## src/rtl/mnist_argmax.sv

```systemverilog
// mnist_argmax: top-1/top-2 tracker for the 10-class FC output stream.
// Collects one signed logit per in_valid, publishes argmax, score and
// top1-top2 margin on a ready/valid result register, and keeps image /
// correct-prediction statistics against an optional label.
module mnist_argmax #(
    parameter int N_CLASSES = 10,
    parameter int DATA_W    = 16,
    parameter int IDX_W     = 4,
    parameter int CNT_W     = 16
) (
    input  logic              clk,
    input  logic              reset,
    input  logic [DATA_W-1:0] in_data,
    input  logic              in_valid,
    input  logic              in_done,
    input  logic [IDX_W-1:0]  label,
    input  logic              label_valid,
    input  logic              out_ready,
    output logic              out_valid,
    output logic [IDX_W-1:0]  out_class,
    output logic [DATA_W-1:0] out_score,
    output logic [DATA_W:0]   out_margin,
    output logic              out_correct,
    output logic              frame_err,
    output logic              overrun,
    output logic [CNT_W-1:0]  img_count,
    output logic [CNT_W-1:0]  correct_count
);

    localparam int CW = $clog2(N_CLASSES + 1);
    localparam logic [CW-1:0] N_CNT = CW'(N_CLASSES);
    localparam logic [CW:0]   N_EFF = (CW + 1)'(N_CLASSES);
    localparam logic signed [DATA_W-1:0] MOST_NEG = {1'b1, {(DATA_W - 1){1'b0}}};

    // collector state
    logic [CW-1:0]             cnt;
    logic signed [DATA_W-1:0]  best_val;
    logic signed [DATA_W-1:0]  second_val;
    logic [IDX_W-1:0]          best_idx;
    logic [IDX_W-1:0]          lbl;
    logic                      lbl_seen;

    // merged (this-cycle) view
    logic                      take;
    logic signed [DATA_W-1:0]  x;
    logic signed [DATA_W-1:0]  best_n;
    logic signed [DATA_W-1:0]  second_n;
    logic [IDX_W-1:0]          idx_n;
    logic [DATA_W:0]           margin_n;
    logic [CW:0]               eff_cnt;
    logic [IDX_W-1:0]          lbl_n;
    logic                      seen_n;
    logic                      correct_n;
    logic                      publish;
    logic                      err;

    // Merge the current logit and label so a frame ending on its last
    // logit publishes without an extra cycle; also decide publish/error.
    always_comb begin
        x        = $signed(in_data);
        take     = in_valid && (cnt < N_CNT);
        best_n   = best_val;
        second_n = second_val;
        idx_n    = best_idx;
        if (take) begin
            if (x > best_val) begin
                second_n = best_val;
                best_n   = x;
                idx_n    = IDX_W'(cnt);
            end else if (x > second_val) begin
                second_n = x;
            end
        end
        margin_n  = {best_n[DATA_W-1], best_n} - {second_n[DATA_W-1], second_n};
        eff_cnt   = {1'b0, cnt} + (CW + 1)'(in_valid);
        lbl_n     = label_valid ? label : lbl;
        seen_n    = label_valid | lbl_seen;
        correct_n = seen_n && (lbl_n == idx_n);
        publish   = in_done && (eff_cnt == N_EFF);
        // short frame on in_done, or an 11th logit with no in_done
        err       = (in_done && (eff_cnt != '0) && (eff_cnt != N_EFF)) ||
                    (!in_done && in_valid && (cnt == N_CNT));
    end

    // Collector: accumulate logits and label, restart on publish or error.
    always_ff @(posedge clk or posedge reset) begin
        if (reset) begin
            cnt        <= '0;
            best_val   <= MOST_NEG;
            second_val <= MOST_NEG;
            best_idx   <= '0;
            lbl        <= '0;
            lbl_seen   <= 1'b0;
        end else if (publish || err) begin
            cnt        <= '0;
            best_val   <= MOST_NEG;
            second_val <= MOST_NEG;
            best_idx   <= '0;
            lbl_seen   <= 1'b0;
        end else begin
            if (take) begin
                cnt        <= cnt + CW'(1);
                best_val   <= best_n;
                second_val <= second_n;
                best_idx   <= idx_n;
            end
            if (label_valid) begin
                lbl      <= label;
                lbl_seen <= 1'b1;
            end
        end
    end

    // Result register, handshake, error pulse, overrun flag and statistics.
    always_ff @(posedge clk or posedge reset) begin
        if (reset) begin
            out_valid     <= 1'b0;
            out_class     <= '0;
            out_score     <= '0;
            out_margin    <= '0;
            out_correct   <= 1'b0;
            frame_err     <= 1'b0;
            overrun       <= 1'b0;
            img_count     <= '0;
            correct_count <= '0;
        end else begin
            frame_err <= err;
            if (publish) begin
                out_valid   <= 1'b1;
                out_class   <= idx_n;
                out_score   <= best_n;
                out_margin  <= margin_n;
                out_correct <= correct_n;
                img_count   <= img_count + CNT_W'(1);
                if (correct_n)
                    correct_count <= correct_count + CNT_W'(1);
                // an unaccepted result is being replaced
                if (out_valid && !out_ready)
                    overrun <= 1'b1;
            end else if (out_valid && out_ready) begin
                out_valid <= 1'b0;
            end
        end
    end

endmodule

```

## config.mk

```make
export PLATFORM = asap7
export DESIGN_NAME = mnist_argmax
export DESIGN_NICKNAME = d
export VERILOG_FILES = /design/src/rtl/mnist_argmax.sv
export SDC_FILE = /design/constraint.sdc
export NUM_CORES = 1
export LEC_CHECK = 0
export BUFFER_PORTS_ARGS = -buffer_cell BUFx2_ASAP7_75t_R
export CORE_AREA = 3 3 21.9 22.1
export CORNER = BC
export DETAILED_ROUTE_END_ITERATION = 16
export DIE_AREA = 0 0 24.9 25.1
export PLACE_DENSITY = 0.66
export SLEW_MARGIN = 5
export SYNTH_ARGS = -nofsm -noshare
export SYNTH_HDL_FRONTEND = slang
export SYNTH_SLANG_ARGS = --single-unit
```

## constraint.sdc

```tcl
# times in ps, capacitances in fF
create_clock -name clk -period 817 [get_ports clk]
set_clock_uncertainty 10 [all_clocks]
set_input_delay 40.85 -clock clk [delete_from_list [all_inputs] [get_ports clk]]
set_output_delay 40.85 -clock clk [all_outputs]
set_load 1 [all_outputs]
```

After elaboration in Yosys (flattened, before gate mapping)
Cells that the tools add are included.

word-level totals
  flip-flop bits (word level) = 118
  input bits = 26
  output and inout port bits = 73
  word-level logic and storage cells = 67

operators by class
  order comparisons = 3
  bitwise logic cells = 1
  equal/unequal tests = 4
  reduce and logical (&&, ||, !) cells = 19
  mux-type cells = 20
  $add $sub $neg = 5

operators with widths
  kind                                                   number
  two-way mux 16 bit                                     9
  adder 16 x 1 -> 16 bit, second input constant          2
  greater-than comparator 16 bit                         2
  two-way mux 4 bit                                      7
  subtractor 16 x 16 -> 17 bit                           1
  logical AND 1 bit                                      9
  nonzero test 2 bit                                     3
  adder 4 x 1 -> 5 bit                                   1
  == test 5 x 4 -> 1 bit, second input constant          1
  inequality test 5 x 4 -> 1 bit, second input constant  1
  nonzero test 5 bit                                     1
  adder 4 x 1 -> 4 bit, second input constant            1
  == test 4 bit                                          1
  == test 4 bit, second input constant                   1
  < comparator 4 bit, second input constant              1
  two-way mux 1 bit                                      4
  AND reduction 2 bit                                    2
  logical NOT 1 bit                                      2
  logical OR 1 bit                                       2
  bitwise OR 1 bit                                       1

Logic depth before layout (Yosys ltp)
Gate-level depths: netlist (run 1).

  depth after elaboration = 7
  mapped depth = 20
  depth with buffers taken out = 16

Worst setup path after synthesis (run 1)
OpenSTA, ideal clock, no wires.

  path kind = register -> register
  start = register best_val[7]
  end = register out_margin[10]
  buffers on the path = 3
  library setup time = 5.9 ps
  period minus slack after synthesis = 486.8 ps
  data required time = 801.1 ps
  cell stages (with the launch flop) = 20
  data arrival time = 470.9 ps
  slack = 330.2 ps
  path through = DFFASRHQNx1 -> XNOR2x2 -> OR4x1 -> OR3x1 -> AO31x2 -> AOI21x1 -> BUFx3 -> AND2x2 -> BUFx2 -> AOI221x1 -> INVx1 -> FAx1 -> INVx1 -> AOI221x1 -> OR4x1 -> AO32x1 -> OA211x2 -> BUFx6f -> OR4x1 -> OA211x2

between the ends
  word-level cells in the longest chain between the ends = 4

ends and longest elaborated chain
  element                           RTL line  source
  start, declared                   37        logic signed [DATA_W-1:0] best_val;
  start signal, assigned            103       best_val <= best_n;
  greater-than comparator 16 bit    66        if (x > best_val) begin
  two-way mux 16 bit                66
  two-way mux 16 bit                65        if (take) begin
  subtractor 16 x 16 -> 17 bit (*)  74        margin_n = {best_n[DATA_W-1], best_n} - {second_n[DATA_W-1], second_n};
  end signal, assigned              132       out_margin <= margin_n;
  end, declared                     22        output logic [DATA_W:0] out_margin,

Every way passes the cells marked *; elsewhere a longest branch is shown, timed or not.
A chain may end at the register's enable or synchronous reset.

Worst setup path after layout (run 1)
  start = register best_val[3]
  end = register out_margin[10]

The elaborated chain is that of the path after synthesis.

==> results.sh, run 1 <==
export IMPL_status="complete, no violations"
export IMPL_cts_max_path_buffers=2
export IMPL_post_cts_setup_buffer_count=0
export IMPL_place_congestion=0.599
export IMPL_slew_viol_final=0
export IMPL_fin_ws_ps=252
export IMPL_seqPwrFrac_pct=23.9
export IMPL_yosysWarnings=1
export IMPL_design_core_area_um2=351
export IMPL_multi_input_area_um2=69.0
export IMPL_wl_mm=3.04
export IMPL_p_comb_share_pct=51.7
export IMPL_routedWlPerCell_um=2.42
export IMPL_final_core_util_pct=40.7
export IMPL_track_usage_pct=5.72
export IMPL_crit_type="register to register"
export IMPL_clock_sinks=118
export IMPL_swShare_pct=41.1
export IMPL_worst_slew_pin_slew_ps=216
export IMPL_internal_power_w=0.000614
export IMPL_insertedDiodeCount=0
export IMPL_clock_latency_ps=65
export IMPL_setup_tns_ps=0
export IMPL_cp_data_arrival_time_ps=611
export IMPL_ant_nets=0
export IMPL_io_buffers=98
export IMPL_io_pins=99
export IMPL_fin_crit_sh_pct=69.1
export IMPL_leakage_nw=78.4
export IMPL_drt_initial_drc_count=210
export IMPL_ir_worst_vdd_mv=2.12
export IMPL_fin_nets=1130
export IMPL_drc=0
export IMPL_vias=9260
export IMPL_grt_overflow=0
export IMPL_setup_violations=0
export IMPL_clk_pin_slew_ps=12
export IMPL_syn_inst=899
export IMPL_cts_tree="done"
export IMPL_relSlewSlack_pct=32.4
export IMPL_power_w=0.00104
export IMPL_ys_ff_latch=118
export IMPL_htreeDepth=4
export IMPL_min_from="in_done"
export IMPL_r2r_start="best_val[3]"
export IMPL_die_x_um=24.9
export IMPL_crit_path_start_kind="register"
export IMPL_hpwl_mm=2.34
export IMPL_die_area_um2=625
export IMPL_grt_max_degree=71
export IMPL_drtPass1Iterations=4
export IMPL_cts_root_buf="BUFx4"
export IMPL_area_delta_synth_final_pct=16.0
export IMPL_place_ws_ps=268
export IMPL_worstPathRequired_ps=864
export IMPL_synth_area_per_cell_um2=0.137
export IMPL_viasPerCell=7.39
export IMPL_hold_viol_final=0
export IMPL_grt_pass1_vias=8002
export IMPL_hold_path_class="input port to register"
export IMPL_crit_fanout=22
export IMPL_cp_startpoint="best_val[3]"
export IMPL_die_h_um=25.1
export IMPL_holdWs_ps=3.58
export IMPL_max_freq_mhz=1770
export IMPL_drv_cap=0
export IMPL_p_per_area_nw_per_um2=7310
export IMPL_n_fill_cell=1732
export IMPL_ys_types=41
export IMPL_rows=69
export IMPL_regArea_um2=44.7
export IMPL_drive_above_1_share_pct=34.7
export IMPL_netlist_area_um2=123
export IMPL_cts_buffers=17
export IMPL_synth_seq_area_share_pct=36.3
export IMPL_finalCriticalPeriod_ps=565
export IMPL_switchingPower_w=0.000430
export IMPL_grt_pass1_wl_mm=4.55
export IMPL_initial_core_util_pct=35.1
export IMPL_setup_worst_path_end_class="register"
export IMPL_p_clk_share_pct=24.4
export IMPL_rsz0062_at_grt="no"
==> registers in the layout (all words and copies together), names as in the netlist <==
register	flops
best_idx	4
best_val	16
cnt	4
correct_count	16
frame_err	1
img_count	16
lbl	4
lbl_seen	1
out_class	4
out_correct	1
out_margin	17
out_score	16
out_valid	1
overrun	1
second_val	16
==> critical path, stage by stage (launching register included) <==
cell and delay, ps:
DFFASRHQNx1 67, AND2x2 29, OR4x1 32, OR3x1 25, AO31x2 19, AOI21x1 44
BUFx12f 27, NAND2x1 39, AO21x1 32, INVx1 12, FAx1 22, INVx1 13
AOI221x1 11, OR4x1 36, AO32x1 34, OA211x2 33, OR4x1 28, OA211x2 28
==> cell type report <==
| cell class | count | area share, % |
|---|---|---|
| multi-input combinational | 610 | 48.3 |
| sequential | 118 | 31.3 |
| timing repair buffer | 115 | 6.02 |
| inverter | 122 | 3.76 |
| tie | 118 | 3.61 |
| tap | 138 | 2.82 |
| clock buffer | 19 | 2.64 |
| clock inverter | 13 | 1.53 |
==> final timing paths <==
kind,cells past startpoint,slack (ps),end
max,17,252,out_margin[10]
min,4,4,cnt[1]
max reg2reg,17,252,out_margin[10]
min reg2reg,1,30,lbl_seen
max in group asynchronous,4,658,out_score[11]
min in group asynchronous,3,9,out_valid
==> cell usage after synthesis, drive strengths merged <==
master     count  share of area [%]
MAJ            9               0.96
AOI22          6               0.71
AO31           4               0.76
BUF           48                3.2
INV          122                4.3
OA31           3               0.53
OR3           35                2.5
AO222          1               0.14
AND2          70                5.0
NOR2          39                2.8
XNOR2         46                6.0
AO21          84                6.0
NAND2         34                2.4
DFFASRHQN    118                 36
OAI21         16                1.5
OR2           16                1.1
NAND3          5               0.65
AO221         15                1.8
AND3          36                2.6
AOI21         16                1.5
FA             2               0.33
AOI211         9                1.3
XOR2          25                3.3
AO22          18                1.9
NOR3           4               0.52
AO32           7               0.66
OA21          35                2.9
AND5          10               0.95
TIEHI          1              0.036
OR5            3               0.28
AOI221         8                1.3
OA22           1               0.12
AO211          9                1.7
AND4          11               0.91
OA211         21                2.0
OR4           12               0.99
==> power groups by stage <==
stage	logic, W	clock network [W]	registers [W]
floorplan	0.000491	0	0.000241
global placement	0.000530	0	0.000251
detailed placement	0.000534	0	0.000252
CTS	0.000537	0.000258	0.000249
global route	0.000560	0.000266	0.000251
finish	0.000540	0.000255	0.000250
==> logic make-up after synthesis <==
logic type	Yosys count	synth area share [%]
other	1	0.0355
buffers and inverters	170	7.58
adders and majority gates	11	1.29
xor gates and xnor gates	71	9.27
AOI/OAI and AO/OA	253	24.8
and+or+nand+nor	275	20.7
DFF	118	36.3
==> timing repair <==
item | CTS | global route
endpoints found under the setup margin | 0 | 0
endpoints found under the hold margin | 12 | 5
gates resized for setup | 0 | 0
hold buffers | 13 | 1
==> cells in the final DEF (no fill, tap or decap), types with 15 or more instances in the layout <==
master	instances
OAI21x1	16
XNOR2x2	44
BUFx2	112
AOI21x1	16
OR3x1	35
XOR2x2	25
NAND2x1	34
AND2x2	70
OA211x2	21
BUFx10	16
AO221x1	15
TIEHIx1	118
INVx1	121
NOR2x1	39
OA21x2	35
AND3x1	36
AO21x1	83
AO22x1	18
DFFASRHQNx1	118
OR2x2	16
==> metal layers <==
layer  vias to the layer above  GRT usage [%]  routed length (um)  share of wire (%)
M1                        3380              -                   -                  -
M2                        5153           13.5                1210                 40
M3                         627           10.7                1380                 46
M4                         100           2.05                 328                 11
M5                           0           1.71                 110                3.6
M6                           0              0                   0                  0
M7                           -              0                   0                  0
==> through the flow <==
stage               cell area, um^2  std cells
floorplan                       128       1016
global placement                136       1206
detailed placement              136       1207
CTS                             143       1252
global route                    143       1253
finish                          143       1253
Note: power is estimated with default switching activity, not from simulation.
==> run 2, diff against run 1 <==
--- a/config.mk
+++ b/config.mk
@@ -10,7 +10,7 @@
 export CORNER = BC
 export DETAILED_ROUTE_END_ITERATION = 16
 export DIE_AREA = 0 0 24.9 25.1
-export PLACE_DENSITY = 0.66
+export PLACE_DENSITY = 0.67
 export SLEW_MARGIN = 5
 export SYNTH_ARGS = -nofsm -noshare
 export SYNTH_HDL_FRONTEND = slang
==> constraint.sdc (replaced) <==
# times in ps, capacitances in fF
create_clock -name clk -period 455 [get_ports clk]
set_clock_uncertainty 10 [all_clocks]
set_input_delay 22.75 -clock clk [delete_from_list [all_inputs] [get_ports clk]]
set_output_delay 22.75 -clock clk [all_outputs]
set_load 1 [all_outputs]
==> run 2 against run 1 <==
Compared with the run above:
- first-iteration DRC count fell by 1.9%
- clock power rose by 78%
- critical path depth did not move
- worst hold slack improved by 0.75 ps
- count of clock-buffer cells in the layout rose by 2
- final area rose by 7.7%
- worst setup slack got worse by 250 ps
- combinational power rose by 120%
- critical endpoint is now out_margin[14]
- largest power group unchanged
==> results.sh, run 2 (synthesis results as in run 1) <==
export IMPL_r2r_setup_slack_ps=4
export IMPL_cts_tree="done"
export IMPL_m2Wirelength_mm=1.21
export IMPL_worst_slew_pin_slew_ps=195
export IMPL_place_ws_ps=-1.30
export IMPL_cp_startpoint="best_val[3]"
export IMPL_area_delta_synth_final_pct=25.0
export IMPL_crit_fanout=5
export IMPL_rsz0062_at_grt="yes"
export IMPL_io_buffers=98
export IMPL_grt_max_degree=72
export IMPL_final_cell_mix="BUFx2, INVx1, DFFASRHQNx1, TIEHIx1, BUFx3"
export IMPL_layout_commonest_cell="BUFx2"
export IMPL_fin_nets=1256
export IMPL_ir_worst_vdd_mv=3.50
export IMPL_holdWs_ps=4.32
export IMPL_dr_wl_m3_mm=1.50
export IMPL_cts_max_path_buffers=2
export IMPL_fin_crit_sh_pct=99.1
export IMPL_cts_root_buf="BUFx4"
export IMPL_insertedDiodeCount=0
export IMPL_hold_path_class="input port to register"
export IMPL_hold_viol_final=0
export IMPL_timing_rr_end="out_margin[14]"
export IMPL_drv_cap=0
export IMPL_grt_overflow=0
export IMPL_final_core_util_pct=43.8
export IMPL_setup_worst_path_end_class="register"
export IMPL_relSlewSlack_pct=39.2
export IMPL_crit_type="register to register"
export IMPL_clock_sinks=118
export IMPL_max_freq_mhz=2220
export IMPL_n_fill_cell=1737
export IMPL_r2r_cells=17
export IMPL_io_pins=99
export IMPL_status="complete, no violations"
export IMPL_crit_end="out_margin[14]"
export IMPL_die_h_um=25.1
export IMPL_leakage_nw=88.5
export IMPL_clock_latency_ps=63
export IMPL_hold_depth=6
export IMPL_grt_pass1_vias=8511
export IMPL_drtPass1Iterations=4
export IMPL_setup_tns_ps=0
export IMPL_dr_wl_m4_um=375
export IMPL_slew_viol_final=0
export IMPL_largest_register_ffs=17
export IMPL_initial_core_util_pct=35.1
export IMPL_rows=69
export IMPL_vias=9672
export IMPL_design_core_area_um2=351
export IMPL_routedWlPerCell_um=2.32
export IMPL_die_area_um2=625
export IMPL_cts_buffers=17
export IMPL_htreeDepth=4
export IMPL_hpwl_mm=2.50
export IMPL_power_w=0.00207
export IMPL_fin_ws_ps=4.02
export IMPL_finalCriticalPeriod_ps=451
export IMPL_r2r_start="best_val[3]"
export IMPL_top_register="out_margin"
export IMPL_track_usage_pct=5.98
export IMPL_clk_pin_slew_ps=11
export IMPL_grt_pass1_wl_mm=4.75
export IMPL_ant_nets=0
export IMPL_cp_data_arrival_time_ps=488
export IMPL_worstPathRequired_ps=492
export IMPL_setup_violations=0
export IMPL_crit_path_start_kind="register"
export IMPL_wl_mm=3.20
export IMPL_place_congestion=0.562
export IMPL_viasPerCell=7.01
export IMPL_die_x_um=24.9
export IMPL_p_per_area_nw_per_um2=13400
export IMPL_drive_above_1_share_pct=42.1
export IMPL_drc=0
export IMPL_drt_initial_drc_count=206
==> run 2: final cells by class <==
class	count	area (um^2)	area share, %
flip-flops and latches	118	44.7	29.1
tie cells	118	5.16	3.35
well taps	138	4.02	2.62
clock buffers	21	4.08	2.65
repair buffers	240	19.4	12.6
inverters	122	5.38	3.50
multi-input cells	611	69.8	45.4
clock inverters	11	1.25	0.815
==> run 2: worst min path at each step <==
| stage | startpoint | endpoint | slack (ps) |
|---|---|---|---|
| after global routing | out_ready | overrun | 2 |
| after floorplan | label[0] | lbl[0] | 16 |
| after detailed placement | in_done | cnt[3] | 29 |
| final | out_ready | overrun | 4 |
| after global placement | in_done | cnt[3] | 29 |
| after CTS | out_ready | overrun | 0.8 |
==> run 2: report_power, final <==
group / total, W / switching [W] / leakage, nW / internal, W
logic: 0.00119 / 0.000563 / 70.8 / 0.000627
registers: 0.000421 / 0.0000515 / 13.1 / 0.000370
clock network: 0.000455 / 0.000189 / 4.67 / 0.000266
total: 0.00207 / 0.000804 / 88.5 / 0.00126
==> run 2: worst max-delay path, stage by stage, from the launching register on <==
cell,delay (ps)
DFFASRHQNx1,51
AND2x2,22
OR4x1,35
OR3x1,25
AO31x2,19
BUFx6f,13
AOI21x1,19
BUFx6f,19
AND3x1,18
AO21x1,16
INVx2,8
FAx1,24
AND5x1,33
OR4x1,19
AO32x1,31
OA211x2,31
OR5x1,18
AND5x1,26
==> run 2: metrics by stage <==
stage | instance area (um^2) | std cells
detailed placement | 143 | 1284
global route | 154 | 1379
floorplan | 129 | 1016
global placement | 143 | 1284
finish | 154 | 1379
CTS | 151 | 1353
==> run 2: repair_timing <==
action / CTS / global route
resized for setup: 4 / 13
pin swaps: 0 / 20
hold buffers: 37 / 0
endpoints found under the hold margin: 68 / 0
gates cloned: 0 / 1
endpoints found under the setup margin: 2 / 4
setup buffers: 0 / 25
==> run 2: per-layer routing <==
metal  vias to the layer above  part of all wire (%)  GRT usage (%)
M7                           -                     0              0
M6                           0                     0              0
M5                           2                   3.7           1.87
M4                          85                    12           2.33
M3                         573                    47           11.3
M2                        5380                    38           13.7
M1                        3632                     -              -
==> run 3, diff against run 2 <==
--- a/config.mk
+++ b/config.mk
@@ -11,6 +11,7 @@
 export DETAILED_ROUTE_END_ITERATION = 16
 export DIE_AREA = 0 0 24.9 25.1
 export PLACE_DENSITY = 0.67
+export REMOVE_ABC_BUFFERS = 1
 export SLEW_MARGIN = 5
 export SYNTH_ARGS = -nofsm -noshare
 export SYNTH_HDL_FRONTEND = slang
==> run 3 against run 2 <==
Compared with the run above:
- the run now ends with setup timing unresolved
- global-route usage rose by 0.14 points
- power down 0.70%
- via count increased by 1.1%
- final area down 0.15%
- sequential power about the same
- sequential share of layout area barely moved
- sequential cell count unchanged
- largest cell class unchanged
- largest power group unchanged
==> results.sh, run 3 (synthesis results as in run 1) <==
export IMPL_regArea_um2=44.7
export IMPL_worstPathCellList="XNOR2x1 > OR4x1 > OR3x1 > OAI21x1 > AO21x2 > BUFx6f > OA211x2 > AOI221x1 > INVx1 > FAx1 > INVx1 > AOI221x1 > OR4x1 > AO32x1 > OA211x2 > OR4x1 > OA211x2"
export IMPL_viasPerCell=7.14
export IMPL_drtPass1Iterations=4
export IMPL_vias=9776
export IMPL_wl_mm=3.24
export IMPL_grt_pass1_wl_mm=4.88
export IMPL_htreeDepth=4
export IMPL_setup_worst_path_end_class="register"
export IMPL_clk_pin_slew_ps=14
export IMPL_r2r_cells=17
export IMPL_crit_path_top_delay_cell="DFFASRHQNx1"
export IMPL_rows=69
export IMPL_hold_path_class="input port to register"
export IMPL_worst_slew_pin_slew_ps=174
export IMPL_status="finished with violations"
export IMPL_fin_ws_ps=-2.72
export IMPL_dr_wl_m3_mm=1.54
export IMPL_r2r_setup_slack_ps=-3
export IMPL_leakage_nw=86.7
export IMPL_io_buffers=98
export IMPL_min_from="in_data[15]"
export IMPL_fin_nets=1246
export IMPL_placed_cell_area_um2=143
export IMPL_insertedDiodeCount=0
export IMPL_drc=0
export IMPL_hold_viol_final=0
export IMPL_grt_use_m3_pct=11.9
export IMPL_slew_viol_final=0
export IMPL_dr_wl_m4_um=346
export IMPL_crit_fanout=7
export IMPL_place_congestion=0.576
export IMPL_use_m4_pct=1.96
export IMPL_grt_max_degree=67
export IMPL_final_cell_mix="BUFx2, INVx1, DFFASRHQNx1, TIEHIx1, BUFx3"
export IMPL_grt_busiest_layer="M2"
export IMPL_ir_worst_vdd_mv=3.40
export IMPL_multi_input_area_um2=69.1
export IMPL_timing_rr_end="out_margin[10]"
export IMPL_layoutNonFillerInstCount=1369
export IMPL_fin_crit_sh_pct=101
export IMPL_drt_initial_drc_count=235
export IMPL_initial_core_util_pct=35.1
export IMPL_die_area_um2=625
export IMPL_hpwl_mm=2.46
export IMPL_drive_above_1_share_pct=41.0
export IMPL_layout_commonest_cell="BUFx2"
export IMPL_cts_buffers=17
export IMPL_die_x_um=24.9
export IMPL_routedWlPerCell_um=2.37
export IMPL_grt_pass1_vias=8564
export IMPL_clock_sinks=118
export IMPL_die_h_um=25.1
export IMPL_setup_violations=2
export IMPL_design_area_um2=154
export IMPL_finalCriticalPeriod_ps=458
export IMPL_max_freq_mhz=2180
export IMPL_crit_type="register to register"
export IMPL_violations="setup timing"
export IMPL_cp_data_arrival_time_ps=504
export IMPL_rsz0062_at_grt="yes"
export IMPL_io_pins=99
export IMPL_area_delta_synth_final_pct=24.8
export IMPL_p_per_area_nw_per_um2=13400
export IMPL_hold_path_end="best_val[15]"
export IMPL_cts_max_path_buffers=2
export IMPL_gr_usage_m2_pct=14.0
export IMPL_m2Wirelength_mm=1.24
export IMPL_n_fill_cell=1804
export IMPL_placedCellCount=1291
export IMPL_ant_nets=0
export IMPL_r2r_start="best_val[5]"
export IMPL_grt_overflow=0
export IMPL_largest_register_ffs=17
export IMPL_design_core_area_um2=351
export IMPL_crit_path_start_kind="register"
export IMPL_relSlewSlack_pct=45.6
export IMPL_hold_depth=5
export IMPL_cts_root_buf="BUFx4"
export IMPL_top_register="out_margin"
export IMPL_worstPathRequired_ps=501
export IMPL_max_stage_delay_ps=56
export IMPL_cts_tree="done"
export IMPL_track_usage_pct=6.12
export IMPL_drv_cap=0
export IMPL_clock_latency_ps=63
-- run 3: changes by cell type in the layout (fill, tap and decap cells not counted), sizes merged --
cell and delta:
BUF -13, CKINVDC +7, INV -3, AO21 -1
-- run 3: how the worst max path moves through the flow --
stage	cells after the start	end	from	slack, ps
global route	18	out_margin[10]	best_val[5]	-12
detailed placement	17	out_margin[10]	second_val[3]	5
CTS	16	out_margin[15]	best_val[5]	0.2
global placement	16	out_margin[10]	best_val[5]	10
finish	17	out_margin[10]	best_val[5]	-3
floorplan	16	out_margin[10]	best_val[3]	-90
-- run 3: power breakdown --
group	switching, W	total, W	leakage, nW	internal, W
registers	0.0000537	0.000423	13.1	0.000369
clock network	0.000216	0.000451	4.49	0.000235
logic	0.000559	0.00118	69.1	0.000620
total	0.000828	0.00205	86.7	0.00122
-- run 3: layout make-up --
cell class	instances	area share (%)
Tap cell	138	2.62
Multi-Input combinational cell	610	45.0
Timing Repair Buffer	231	12.1
Sequential cell	118	29.1
Clock inverter	15	2.13
Tie cell	118	3.36
Inverter	122	3.49
Clock buffer	17	2.19
-- run 3: repair_timing --
item,CTS,global route
gates resized for setup,2,5
endpoints found under the setup margin,1,7
endpoints found under the hold margin,89,0
hold buffers,39,0
setup buffers,0,7
pin swaps,1,18
-- run 3: routing by layer --
metal	share of wire (%)	vias up
M1	-	3610
M2	38	5454
M3	47	630
M4	11	82
M5	3.6	0
M6	0	0
M7	0	-
-- run 3: per-stage QoR --
| step | hold slack [ps] | power, W | utilization (%) | setup TNS [ps] | setup slack, ps |
|---|---|---|---|---|---|
| 4_1_cts | 0.390 | 0.00203 | 43.5 | 0 | 0.188 |
| 3_5_place_dp | 28.3 | 0.00157 | 40.8 | 0 | 4.55 |
| 2_1_floorplan | 6.78 | 0.00128 | - | -525 | -89.6 |
| 6_report | 3.07 | 0.00205 | 43.8 | -4.72 | -2.72 |
| 3_3_place_gp | 28.4 | 0.00157 | 40.8 | 0 | 10.0 |
| 5_1_grt | 0.908 | 0.00212 | 43.8 | -33.5 | -12.3 |
-- run 3: worst max-delay path, delay by kind of cell, from the launching register on --
| kind | cells | cell delay [ps] |
|---|---|---|
| buf+inv | 3 | 46 |
| fa+ha+maj | 1 | 22 |
| flops | 1 | 56 |
| simple gates | 4 | 123 |
| xor+xnor | 1 | 21 |
| compound gates | 8 | 168 |
